`src/rtl/rom_layer_stream.sv`:
```
// Multi-layer weight ROM that streams one selected layer, one row per beat,
// over a valid/ready interface towards the neuron array's weight-load port.
module rom_layer_stream #(
    parameter int W_SIZE      = 8,
    parameter int NEURONS_IN  = 8,
    parameter int NEURONS_OUT = 2,
    parameter int N_LAYERS    = 2,
    parameter logic [N_LAYERS-1:0][NEURONS_IN-1:0][NEURONS_OUT*W_SIZE-1:0] ROM_MEM = '0,
    parameter int LSEL_W      = (N_LAYERS > 1) ? $clog2(N_LAYERS) : 1,
    parameter int IDX_W       = (NEURONS_IN > 1) ? $clog2(NEURONS_IN) : 1
) (
    input  logic                          clk,
    input  logic                          rst_n,
    input  logic                          start,
    input  logic [LSEL_W-1:0]             layer_sel,
    output logic                          busy,
    output logic                          data_valid,
    input  logic                          data_ready,
    output logic [NEURONS_OUT*W_SIZE-1:0] data,
    output logic [IDX_W-1:0]              row_idx,
    output logic                          last,
    output logic                          done,
    output logic                          err,
    output logic                          dbg_state
);

    // Handshake: a beat transfers on a rising edge where data_valid and
    // data_ready are both high; while data_valid is high and data_ready is low,
    // data, row_idx and last hold their values.

    localparam int ROW_W = NEURONS_OUT * W_SIZE;
    localparam logic [IDX_W-1:0]  FIRST_IDX  = '0;
    localparam logic [IDX_W-1:0]  LAST_IDX   = IDX_W'(NEURONS_IN - 1);
    localparam logic [LSEL_W:0]   N_LAYERS_C = (LSEL_W + 1)'(N_LAYERS);

    typedef enum logic {
        S_IDLE   = 1'b0,
        S_STREAM = 1'b1
    } state_t;

    state_t              r_state;
    logic [LSEL_W-1:0]   r_layer;
    logic [IDX_W-1:0]    r_row_idx;
    logic [ROW_W-1:0]    r_data;
    logic                r_valid;
    logic                r_busy;
    logic                r_last;
    logic                r_done;
    logic                r_err;

    logic                w_sel_ok;
    logic [IDX_W-1:0]    w_next_idx;

    // Zero-extend so out-of-range selects are detectable for non-power-of-two layer counts.
    assign w_sel_ok   = ({1'b0, layer_sel} < N_LAYERS_C);
    assign w_next_idx = r_row_idx + IDX_W'(1);

    always_ff @(posedge clk or negedge rst_n) begin
        if (!rst_n) begin
            r_state   <= S_IDLE;
            r_layer   <= '0;
            r_row_idx <= '0;
            r_data    <= '0;
            r_valid   <= 1'b0;
            r_busy    <= 1'b0;
            r_last    <= 1'b0;
            r_done    <= 1'b0;
            r_err     <= 1'b0;
        end else begin
            r_done <= 1'b0;
            r_err  <= 1'b0;
            case (r_state)
                S_IDLE: begin
                    if (start) begin
                        if (w_sel_ok) begin
                            r_state   <= S_STREAM;
                            r_layer   <= layer_sel;
                            r_row_idx <= FIRST_IDX;
                            r_data    <= ROM_MEM[layer_sel][FIRST_IDX];
                            r_valid   <= 1'b1;
                            r_busy    <= 1'b1;
                            r_last    <= (FIRST_IDX == LAST_IDX);
                        end else begin
                            r_err <= 1'b1;
                        end
                    end
                end
                S_STREAM: begin
                    if (data_ready) begin
                        if (r_row_idx == LAST_IDX) begin
                            r_state   <= S_IDLE;
                            r_row_idx <= '0;
                            r_data    <= '0;
                            r_valid   <= 1'b0;
                            r_busy    <= 1'b0;
                            r_last    <= 1'b0;
                            r_done    <= 1'b1;
                        end else begin
                            r_row_idx <= w_next_idx;
                            r_data    <= ROM_MEM[r_layer][w_next_idx];
                            r_last    <= (w_next_idx == LAST_IDX);
                        end
                    end
                end
            endcase
        end
    end

    assign busy       = r_busy;
    assign data_valid = r_valid;
    assign data       = r_data;
    assign row_idx    = r_row_idx;
    assign last       = r_last;
    assign done       = r_done;
    assign err        = r_err;
    assign dbg_state  = r_state;

endmodule
```
`config.mk`:
```
export PLATFORM = asap7
export DESIGN_NAME = rom_layer_stream
export DESIGN_NICKNAME = d
export VERILOG_FILES = /design/src/rtl/rom_layer_stream.sv
export SDC_FILE = /design/constraint.sdc
export NUM_CORES = 1
export LEC_CHECK = 0
export BUFFER_PORTS_ARGS = -buffer_cell BUFx2_ASAP7_75t_R
export CAP_MARGIN = 20
export CORE_AREA = 1 1 5.2 5.4
export CORNER = BC
export CTS_BUF_LIST = BUFx8_ASAP7_75t_R
export CTS_CLUSTER_DIAMETER = 30
export CTS_CLUSTER_SIZE = 30
export DETAILED_ROUTE_END_ITERATION = 12
export DIE_AREA = 0 0 6.2 6.4
export GPL_ROUTABILITY_DRIVEN = 0
export GPL_TIMING_DRIVEN = 0
export PLACE_DENSITY = 0.74
export SLEW_MARGIN = 20
export SYNTH_ARGS = -nofsm -noshare
export SYNTH_HDL_FRONTEND = slang
export SYNTH_SLANG_ARGS = --single-unit
```
`constraint.sdc`:
```
# times in ps, capacitances in fF
create_clock -name clk -period 120 [get_ports clk]
set_input_delay 6 -clock clk [delete_from_list [all_inputs] [get_ports clk]]
set_output_delay 6 -clock clk [all_outputs]
set_load 1 [all_outputs]
```
=== Word level (Yosys, flattened, before mapping) ===
Index checks and enable logic that the tools add are counted.

* Register bits after elaboration: 24
* Bits in latches: 0
* RAM bits: 0
* ROM bits: 0
* Bits of input ports: 5
* Output and inout port bits: 25
* Word-level logic and storage cells: 47
* Memories: 0

* Add/subtract/negate cells: 1
* Multipliers: 0
* Divide/modulo/power cells: 0
* Order comparisons: 3
* Equality and inequality tests: 5
* Shifts and indexed selects: 0
* Muxes and demuxes: 27
* Bitwise gates (word level): 1
* Reductions and logical operators: 3

{| class="wikitable"
|+ Operators with widths
! kind !! number
|-
| $mux W128 || 1
|-
| $mux W16 || 5
|-
| $bmux W16 S3 || 1
|-
| $pmux W16 S2 || 1
|-
| $mux W1 || 12
|-
| $mux W3 || 3
|-
| $eq A3 B3 Y1 const B || 2
|-
| $pmux W1 S2 || 3
|-
| $pmux W3 S2 || 1
|-
| $lt A1 B2 Y1 const B || 2
|-
| $lt A3 B4 Y1 const B || 1
|-
| $ne A2 B2 Y1 const B || 2
|-
| $reduce_and A2 Y1 || 2
|-
| $add A3 B1 Y3 const B || 1
|-
| $reduce_and A3 Y1 || 1
|-
| $ne A2 B1 Y1 const B || 1
|-
| $not A1 Y1 || 1
|}

=== Longest topological paths before layout ===
Gate-level depths: netlist of the first run.

* Depth in word-level cells: 7
* Mapped depth: 5
* Mapped depth without buffers: 3

=== Worst setup path before layout of the first run ===
OpenSTA, ideal clock, no wires.

* Path kind: reg2reg
* Start: reg r_row_idx[1] (netlist: row_idx[1])
* End: reg r_done (netlist: done)
* Library setup time: 14.7 ps
* Arrival: 115.6 ps
* Required time: 105.3 ps
* Setup slack: -10.3 ps
* Stages on the path, launching flop included: 4
* Path buffers: 1
* Clock period less this slack: 130.3 ps
* Cell sequence: DFFASRHQNx1 > NOR2x1 > AND4x1 > BUFx6f

* Cells in the longest elaborated chain, start to end: 4

{| class="wikitable"
|+ RTL lines
! what !! RTL line !! RTL
|-
| from (decl) || 43 || <nowiki>logic [IDX_W-1:0] r_row_idx;</nowiki>
|-
| from (signal assigned) || 99 || <nowiki>r_row_idx <= w_next_idx;</nowiki>
|-
| $eq A3 B3 Y1 || 90 || <nowiki>if (r_row_idx == LAST_IDX) begin</nowiki>
|-
| $mux W1 || 90 ||
|-
| $mux W1 || 89 || <nowiki>if (data_ready) begin</nowiki>
|-
| $mux W1 || 72 || <nowiki>case (r_state)</nowiki>
|-
| to (signal assigned) || 67 || <nowiki>r_done <= 1'b0;</nowiki>
|-
| to (signal assigned) || 70 || <nowiki>r_done <= 1'b0;</nowiki>
|-
| to (signal assigned) || 97 || <nowiki>r_done <= 1'b1;</nowiki>
|-
| to (decl) || 48 || <nowiki>logic r_done;</nowiki>
|}

Every way passes these cells.
A chain may end at the register's enable or synchronous reset.

=== Worst setup path in the final report of the first run ===
* Start: reg r_state (netlist: dbg_state)
* End: reg r_row_idx[1] (netlist: row_idx[1])

* Cells in the longest elaborated chain, start to end: 3
* Elaborated cells between the ends (all ways): 5
* Classes of those cells: eq/ne: 2; mux: 1; bitwise: 1; reduce/logical: 1

{| class="wikitable"
|+ RTL lines
! what !! RTL line !! RTL
|-
| from (decl) || 41 || <nowiki>state_t r_state;</nowiki>
|-
| from (signal assigned) || 60 || <nowiki>r_state <= S_IDLE;</nowiki>
|-
| from (signal assigned) || 76 || <nowiki>r_state <= S_STREAM;</nowiki>
|-
| from (signal assigned) || 91 || <nowiki>r_state <= S_IDLE;</nowiki>
|-
| $not A1 Y1 (no line) || n/a ||
|-
| $ne A2 B2 Y1 (no line) || n/a ||
|-
| $reduce_and A2 Y1 (no line) || n/a ||
|}

Parallel ways exist; a longest one is shown, timed or not.

==> summary.txt, run 1 <==
Run status
  • Outcome: complete, but fails checks
  • Failing checks: setup timing

Final layout
  • Net count, final: 111
  • Diodes inserted: 0
  • Fraction of layout cells with a size suffix above 1: 56.19%
  • Multi-input combinational cell area: 2.027 sq um
  • Fill count: 120
  • Sequential cell area: 2.654 sq um
  • Finished layout cell area: 11.20 sq um
  • Layout Utilization: 62.34%
  • Area Overhead vs Synth: 63.39%

Clock network
  • CTS Buf Count: 3
  • CTS max path bufs: 2
  • CTS Sinks: 7
  • H-tree lvl count: 1
  • CTS root buf: BUFx8
  • Clk Latency, worst-skew pair: 31 ps
  • CTS tree: built
  • Worst-path clk slew: 7 ps

Min path
  • HP Class: primary input to register
  • HP Start: start
  • WHS Endpoint: dbg_state
  • Hold depth: 4

Floorplanning
  • Die span in x: 6.200 um
  • I/O pins: 30
  • Die area: 39.68 sq um
  • Initial Util: 38.15%
  • Core footprint: 17.96 sq um
  • Die Y: 6.400 um
  • Cell row count: 16

Drt
  • Routed vias/inst: 4.117
  • Routed Antenna Nets: 0
  • DR WL/cell: 0.9343 um
  • DR vias: 564
  • Drt drc: 0
  • DRT iter0 DRCs: 3
  • Final wirelength: 128 um
  • M4 wire length: 21 um
  • Wl on M2: 37 um
  • TritonRoute pass-1 iters: 2
  • DR WL M3: 55 um

STA
  • Unrepaired setup endpoints after global routing: true
  • Final hold viol count: 0
  • Fin Hold WS: 5.618 ps
  • Setup ws final: -0.7777 ps
  • Max Freq: 8280 MHz
  • Layout Skew: 0.6597 ps
  • Final Max Tran Viols: 0
  • Tcrit/Tclk final: 100.6%
  • Final setup vio count: 2
  • Slew HR: 91.26%
  • Slew @ Worst Pin: 27.97 ps
  • Post-route minimum period: 120.8 ps

Logic synthesis
  • Register bit total from synthesis: 7
  • Largest area contributor in the netlist: DFFASRHQNx1
  • Netlist cell types: 23
  • Post-synthesis average cell area: 0.1224 sq um
  • Sequential fraction of the synthesis area: 38.72%
  • YS warnings: 1
  • Async set-reset flop share out of synthesis: 100.0%
  • Most numerous cell in the Yosys netlist: BUFx2
  • Top post-synthesis cells by area: DFFASRHQNx1, BUFx2, AOI21x1
  • Ys flop type: DFFASRHQNx1
  • Top cell type's share of synthesized area: 38.72%
  • Synth Cell Area: 6.853 sq um
  • Synth cell count leaders: BUFx2, DFFASRHQNx1, INVx1
  • Syn Inst Count: 56

Critical path
  • Worst path max stage delay: 41 ps
  • Crit path arrival time: 148 ps
  • Startpoint types: register
  • Crit Reg-Reg Endpoint: row_idx[1]
  • CP cell instances: BUFx6f, INVx6, OA211x2, OR3x2
  • Crit. End Element: register
  • FF-to-FF setup slack: -0.8 ps
  • Worst-case reg-to-reg path depth: 4
  • Worst r2r src: dbg_state
  • Crit path kind: register to register
  • Worst Path Required: 147 ps
  • Critical Path Fanout Max: 8
  • CP Buf/Inv Count: 2
  • CP delay by family, top: flip-flops
  • Worst path slowest cell: DFFASRHQNx1

Place
  • Area post-placement: 9.550 sq um
  • Setup WS pre-CTS: -13.95 ps
  • HPWL after DPL: 98.20 um
  • Port bufs: 11

Global routing
  • Total GRT Usage: 4.525%
  • GRT overflow: 0
  • Vias in the first global route: 540
  • First-pass GRT wire length: 213 um
  • Largest net degree at the start of global routing: 9

Flow run
  • Max-Cap Viols: 0

Power and ir drop
  • Pwr Density: 57970 nW/um^2
  • Peak supply drop: 16.43 mV
  • Pleak: 6.185 nW
-- how the worst max path moves through the flow --
stage,startpoint,to,cells past startpoint
finish,dbg_state,row_idx[1],4
global route,dbg_state,row_idx[1],4
CTS,dbg_state,row_idx[2],4
detailed placement,row_idx[1],done,3
global placement,row_idx[1],done,3
floorplan,row_idx[1],done,3
-- sequential cells by signal, summed over array words and instances (netlist names) --
name / count
busy: 1
last: 1
done: 1
dbg_state: 1
row_idx: 3
-- report_power, final --
group          leakage, nW  switching, mW  total (mW)  internal [mW]
clock network        0.473         0.0363       0.151          0.114
registers            0.803         0.0204       0.151          0.131
logic                 4.91          0.156       0.347          0.192
-- metal layers --
layer	global-route usage, %	share of wire [%]
M6	0	0
M4	3.065	16
M5	5.076	11
M3	6.982	43
M7	0	0
M2	7.917	29
-- stage by stage --
stage                     power, mW  TNS, ps  cells
after global placement       0.4113   -65.58    121
after floorplan              0.3508   -40.49     78
after global routing         0.6721   -7.913    137
after detailed placement     0.4136   -62.86    121
after CTS                    0.6198        0    134
final                        0.6491   -1.020    137
-- what timing repair did --
| action | 4_1_cts | 5_1_grt |
|---|---|---|
| hold buffers | 5 | 0 |
| setup buffers | 5 | 3 |
| pin swaps | 4 | 0 |
| resized for setup | 3 | 2 |
| endpoints found under the hold margin | 12 | 0 |
| setup endpoints to repair | 9 | 6 |
-- final cells by class --
type	instances	area share (%)
Tap cell	32	8.333
Multi-Input combinational cell	18	18.10
Sequential cell	7	23.70
Clock inverter	1	0.3906
Inverter	9	5.469
Tie cell	24	9.375
Buffer	19	13.02
Clock buffer	3	4.688
Timing Repair Buffer	24	16.93
-- cell usage in the layout, fill, tap and decap left out, drive strengths merged --
cell	synthesis	routed
TIELO	1	17
OA211	1	1
INV	9	10
OR3	1	1
AOI21	3	3
BUF	20	46
AND4	3	3
OAI21	2	2
OA21	1	1
DFFASRHQN	7	7
AND3	1	1
NAND2	1	1
AND2	1	1
OR5	1	1
NOR2	1	1
TIEHI	1	7
OR4	1	1
AO21	1	1
-- worst register-to-register path: stages (launching register included) --
cell and delay, ps:
DFFASRHQNx1 41, BUFx6f 18, INVx6 9, OA211x2 26, OR3x2 23
-- kinds of logic after synthesis --
family,after synthesis,share of synthesized area [%]
buf+inv,29,32.13
simple gates,10,14.89
compound gates,8,12.98
flops,7,38.72
other cells,2,1.277
(Power assumes the default switching activity.)
==> run 2: changes to the inputs <==
--- a/config.mk
+++ b/config.mk
@@ -5,18 +5,19 @@
 export SDC_FILE = /design/constraint.sdc
 export NUM_CORES = 1
 export LEC_CHECK = 0
+export ABC_AREA = 1
 export BUFFER_PORTS_ARGS = -buffer_cell BUFx2_ASAP7_75t_R
 export CAP_MARGIN = 20
-export CORE_AREA = 1 1 5.2 5.4
+export CORE_AREA = 1 1 5.3 5.5
 export CORNER = BC
 export CTS_BUF_LIST = BUFx8_ASAP7_75t_R
 export CTS_CLUSTER_DIAMETER = 30
 export CTS_CLUSTER_SIZE = 30
 export DETAILED_ROUTE_END_ITERATION = 12
-export DIE_AREA = 0 0 6.2 6.4
+export DIE_AREA = 0 0 6.3 6.5
 export GPL_ROUTABILITY_DRIVEN = 0
 export GPL_TIMING_DRIVEN = 0
-export PLACE_DENSITY = 0.74
+export PLACE_DENSITY = 0.75
 export SLEW_MARGIN = 20
 export SYNTH_ARGS = -nofsm -noshare
 export SYNTH_HDL_FRONTEND = slang
==> run 2 against run 1 <==
The run still ends with setup timing unresolved. Global-route usage increased by 0.27 points. Critical path depth is 1 higher. Hold slack gained 1.1 ps. Area after synthesis up 9.8%. Clock power about the same. Fmax decreased by 1.7%. Synthesized cell count is 11% higher. Flip-flop and latch count unchanged. Critical endpoint is now busy. Highest routed layer unchanged.
==> summary.txt, run 2 <==
Run status
  • Outcome: complete, but fails checks (unchanged)
  • Failing checks: setup timing (unchanged)

Global routing
  • First-pass GRT wire length: 235 um (was 213 um)
  • Total GRT Usage: 4.797% (was 4.525%)
  • Largest net degree at the start of global routing: 8 (was 9)
  • GRT overflow: 0 (unchanged)
  • Vias in the first global route: 586 (was 540)

STA
  • Slew @ Worst Pin: 34.67 ps (was 27.97 ps)
  • Final setup vio count: 3 (was 2)
  • Unrepaired setup endpoints after global routing: true (unchanged)
  • Max Freq: 8142 MHz (was 8280 MHz)
  • Final Max Tran Viols: 0 (unchanged)
  • Tcrit/Tclk final: 102.3% (was 100.6%)
  • Post-route minimum period: 122.8 ps (was 120.8 ps)
  • Setup ws final: -2.818 ps (was -0.7777 ps)
  • Final hold viol count: 0 (unchanged)
  • Slew HR: 89.17% (was 91.26%)
  • Layout Skew: 0.8135 ps (was 0.6597 ps)

Floorplanning
  • Initial Util: 40.82% (was 38.15%)
  • Cell row count: 16 (unchanged)
  • I/O pins: 30 (unchanged)
  • Die area: 40.95 sq um (was 39.68 sq um)
  • Core footprint: 18.43 sq um (was 17.96 sq um)
  • Die span in x: 6.300 um (was 6.200 um)
  • Die Y: 6.500 um (was 6.400 um)

Power and ir drop
  • Peak supply drop: 19.43 mV (was 16.43 mV)
  • Pwr Density: 61580 nW/um^2 (was 57970 nW/um^2)
  • Pleak: 6.469 nW (was 6.185 nW)
  • Total design power: 0.7291 mW (was 0.6491 mW)

Drt
  • Final wirelength: 142 um (was 128 um)
  • Routed vias/inst: 4.063 (was 4.117)
  • DR WL/cell: 0.9930 um (was 0.9343 um)
  • Drt drc: 0 (unchanged)
  • DRT iter0 DRCs: 3 (unchanged)
  • Routed Antenna Nets: 0 (unchanged)
  • Wl on M2: 44 um (was 37 um)
  • TritonRoute pass-1 iters: 2 (unchanged)
  • Top sig layer: M5 (unchanged)
  • M4 wire length: 15 um (was 21 um)
  • DR WL M3: 67 um (was 55 um)
  • DR vias: 581 (was 564)

Critical path
  • Crit. End Element: register (unchanged)
  • Worst-case reg-to-reg path depth: 5 (was 4)
  • CP Buf/Inv Count: 2 (unchanged)
  • Crit path kind: register to register (unchanged)
  • Crit path arrival time: 141 ps (was 148 ps)
  • CP delay by family, top: flip-flops (unchanged)
  • Critical Path Fanout Max: 5 (was 8)
  • CP cell instances: BUFx6f, INVx6, NAND2x2, NOR2x2, NOR2x2 (was BUFx6f, INVx6, OA211x2, OR3x2)
  • Worst path slowest cell: DFFASRHQNx1 (unchanged)
  • Crit-path most repeated cell: NOR2x2
  • Worst Path Required: 138 ps (was 147 ps)
  • Worst path max stage delay: 42 ps (was 41 ps)
  • Startpoint types: register (unchanged)
  • Critical path depth: 5 (was 4)

Final layout
  • Fraction of layout cells with a size suffix above 1: 50.45% (was 56.19%)
  • Final cell count without fillers: 143 (was 137)
  • Net count, final: 117 (was 111)
  • Most frequent cells in the layout: BUFx2, TIELOx1, INVx1 (was BUFx2, TIELOx1, BUFx3)
  • Commonest non-fill, non-tap cell in the layout: BUFx2 (unchanged)
  • Number of flip-flops in the largest register: 3 (unchanged)
  • Diodes inserted: 0 (unchanged)
  • Area Overhead vs Synth: 57.37% (was 63.39%)

Clock network
  • Worst-path clk slew: 8 ps (was 7 ps)
  • CTS Sinks: 7 (unchanged)
  • Clk Latency, worst-skew pair: 32 ps (was 31 ps)
  • CTS tree: built (unchanged)
  • H-tree lvl count: 1 (unchanged)
  • CTS max path bufs: 2 (unchanged)
  • CTS Buf Count: 3 (unchanged)
  • CTS root buf: BUFx8 (unchanged)

Logic synthesis
  • Sequential fraction of the synthesis area: 35.27% (was 38.72%)
  • Async set-reset flop share out of synthesis: 100.0% (unchanged)
  • Most numerous cell in the Yosys netlist: BUFx2 (unchanged)
  • Syn Inst Count: 62 (was 56)
  • Post-synthesis average cell area: 0.1213 sq um (was 0.1224 sq um)
  • Synth cell count leaders: BUFx2, INVx1, DFFASRHQNx1 (was BUFx2, DFFASRHQNx1, INVx1)
  • Ys flop type: DFFASRHQNx1 (unchanged)
  • Top post-synthesis cells by area: DFFASRHQNx1, BUFx2, NOR2x2 (was DFFASRHQNx1, BUFx2, AOI21x1)
  • Netlist cell types: 16 (was 23)
  • Top cell type's share of synthesized area: 35.27% (was 38.72%)
  • Largest area contributor in the netlist: DFFASRHQNx1 (unchanged)
  • YS warnings: 1 (unchanged)
  • Synth Cell Area: 7.523 sq um (was 6.853 sq um)
  • Register bit total from synthesis: 7 (unchanged)

Flow run
  • Max-Cap Viols: 0 (unchanged)

Place
  • Setup WS pre-CTS: -13.40 ps (was -13.95 ps)
  • HPWL after DPL: 108.3 um (was 98.20 um)
  • Placed Cells incl. Taps: 127 (was 121)
  • Port bufs: 11 (unchanged)

Min path
  • HP Class: primary input to async pin (was primary input to register)
## run 2: changes by cell type in the layout (fill, tap and decap cells not counted), sizes merged, moves of 2 or more
cell	delta
NAND3	+2
NOR2	+8
NAND2	+6
AND4	-3
## run 2: cell families after synthesis
kind of cell	count (synthesis)	share of synthesized area, %
compound gates	5	7.752
buf+inv	29	26.36
flops	7	35.27
other cells	2	1.163
simple gates	19	29.46
## run 2: metrics by stage
| step | util (%) | hold slack, ps | TNS [ps] | area [sq um] |
|---|---|---|---|---|
| after floorplan | - | -10.90 | -36.56 | 8.486 |
| after global placement | 55.46 | 11.32 | -66.77 | 10.22 |
| after detailed placement | 55.46 | 11.21 | -72.33 | 10.22 |
| after CTS | 63.69 | 6.964 | -2.325 | 11.74 |
| after global routing | 64.24 | 8.649 | -20.14 | 11.84 |
| final | 64.24 | 6.683 | -7.912 | 11.84 |
## run 2: area by class of cell
| class | count | area [sq um] |
|---|---|---|
| multi-input cells | 24 | 2.799 |
| repair buffers | 23 | 1.837 |
| clock buffers | 3 | 0.5249 |
| clock inverters | 1 | 0.04374 |
| tie cells | 24 | 1.050 |
| well taps | 32 | 0.9331 |
| plain buffers | 19 | 1.458 |
| flip-flops and latches | 7 | 2.654 |
| inverters | 10 | 0.5395 |
| fillers | 105 | 6.590 |
## run 2: what timing repair did
| action | in CTS | in global routing |
|---|---|---|
| setup endpoints to repair | 10 | 7 |
| setup buffers | 6 | 1 |
| pin swaps | 1 | 0 |
| hold buffers | 5 | 0 |
| hold endpoints to repair | 9 | 0 |
| gates resized for setup | 0 | 1 |
## run 2: worst register-to-register path, stage delays in order (launching register included)
cell and delay, ps:
DFFASRHQNx1 42, BUFx6f 18, INVx6 7, NAND2x2 14, NOR2x2 20, NOR2x2 9
## run 2: worst paths after layout
check	startpoint	end	slack, ps
setup reg to reg	dbg_state	busy	-3
hold reg to reg	busy	busy	53
min in group clk	start	dbg_state	11
setup / recovery	dbg_state	busy	-3
hold / removal	rst_n	row_idx[1]	7
max in group asynchronous	rst_n	busy	103
## run 2: power breakdown
part           switching (mW)  total (mW)  internal (mW)
sequential             0.0271       0.171          0.144
combinational           0.207       0.405          0.197
clock                  0.0387       0.153          0.114
total                   0.273       0.729          0.456
## run 2: routing by layer
| layer | global-route usage [%] | vias to the layer above |
|---|---|---|
| M6 | 0 | 0 |
| M4 | 3.100 | 22 |
| M2 | 7.511 | 284 |
| M3 | 9.091 | 40 |
| M1 | - | 235 |
| M7 | 0 | - |
| M5 | 4.228 | 0 |
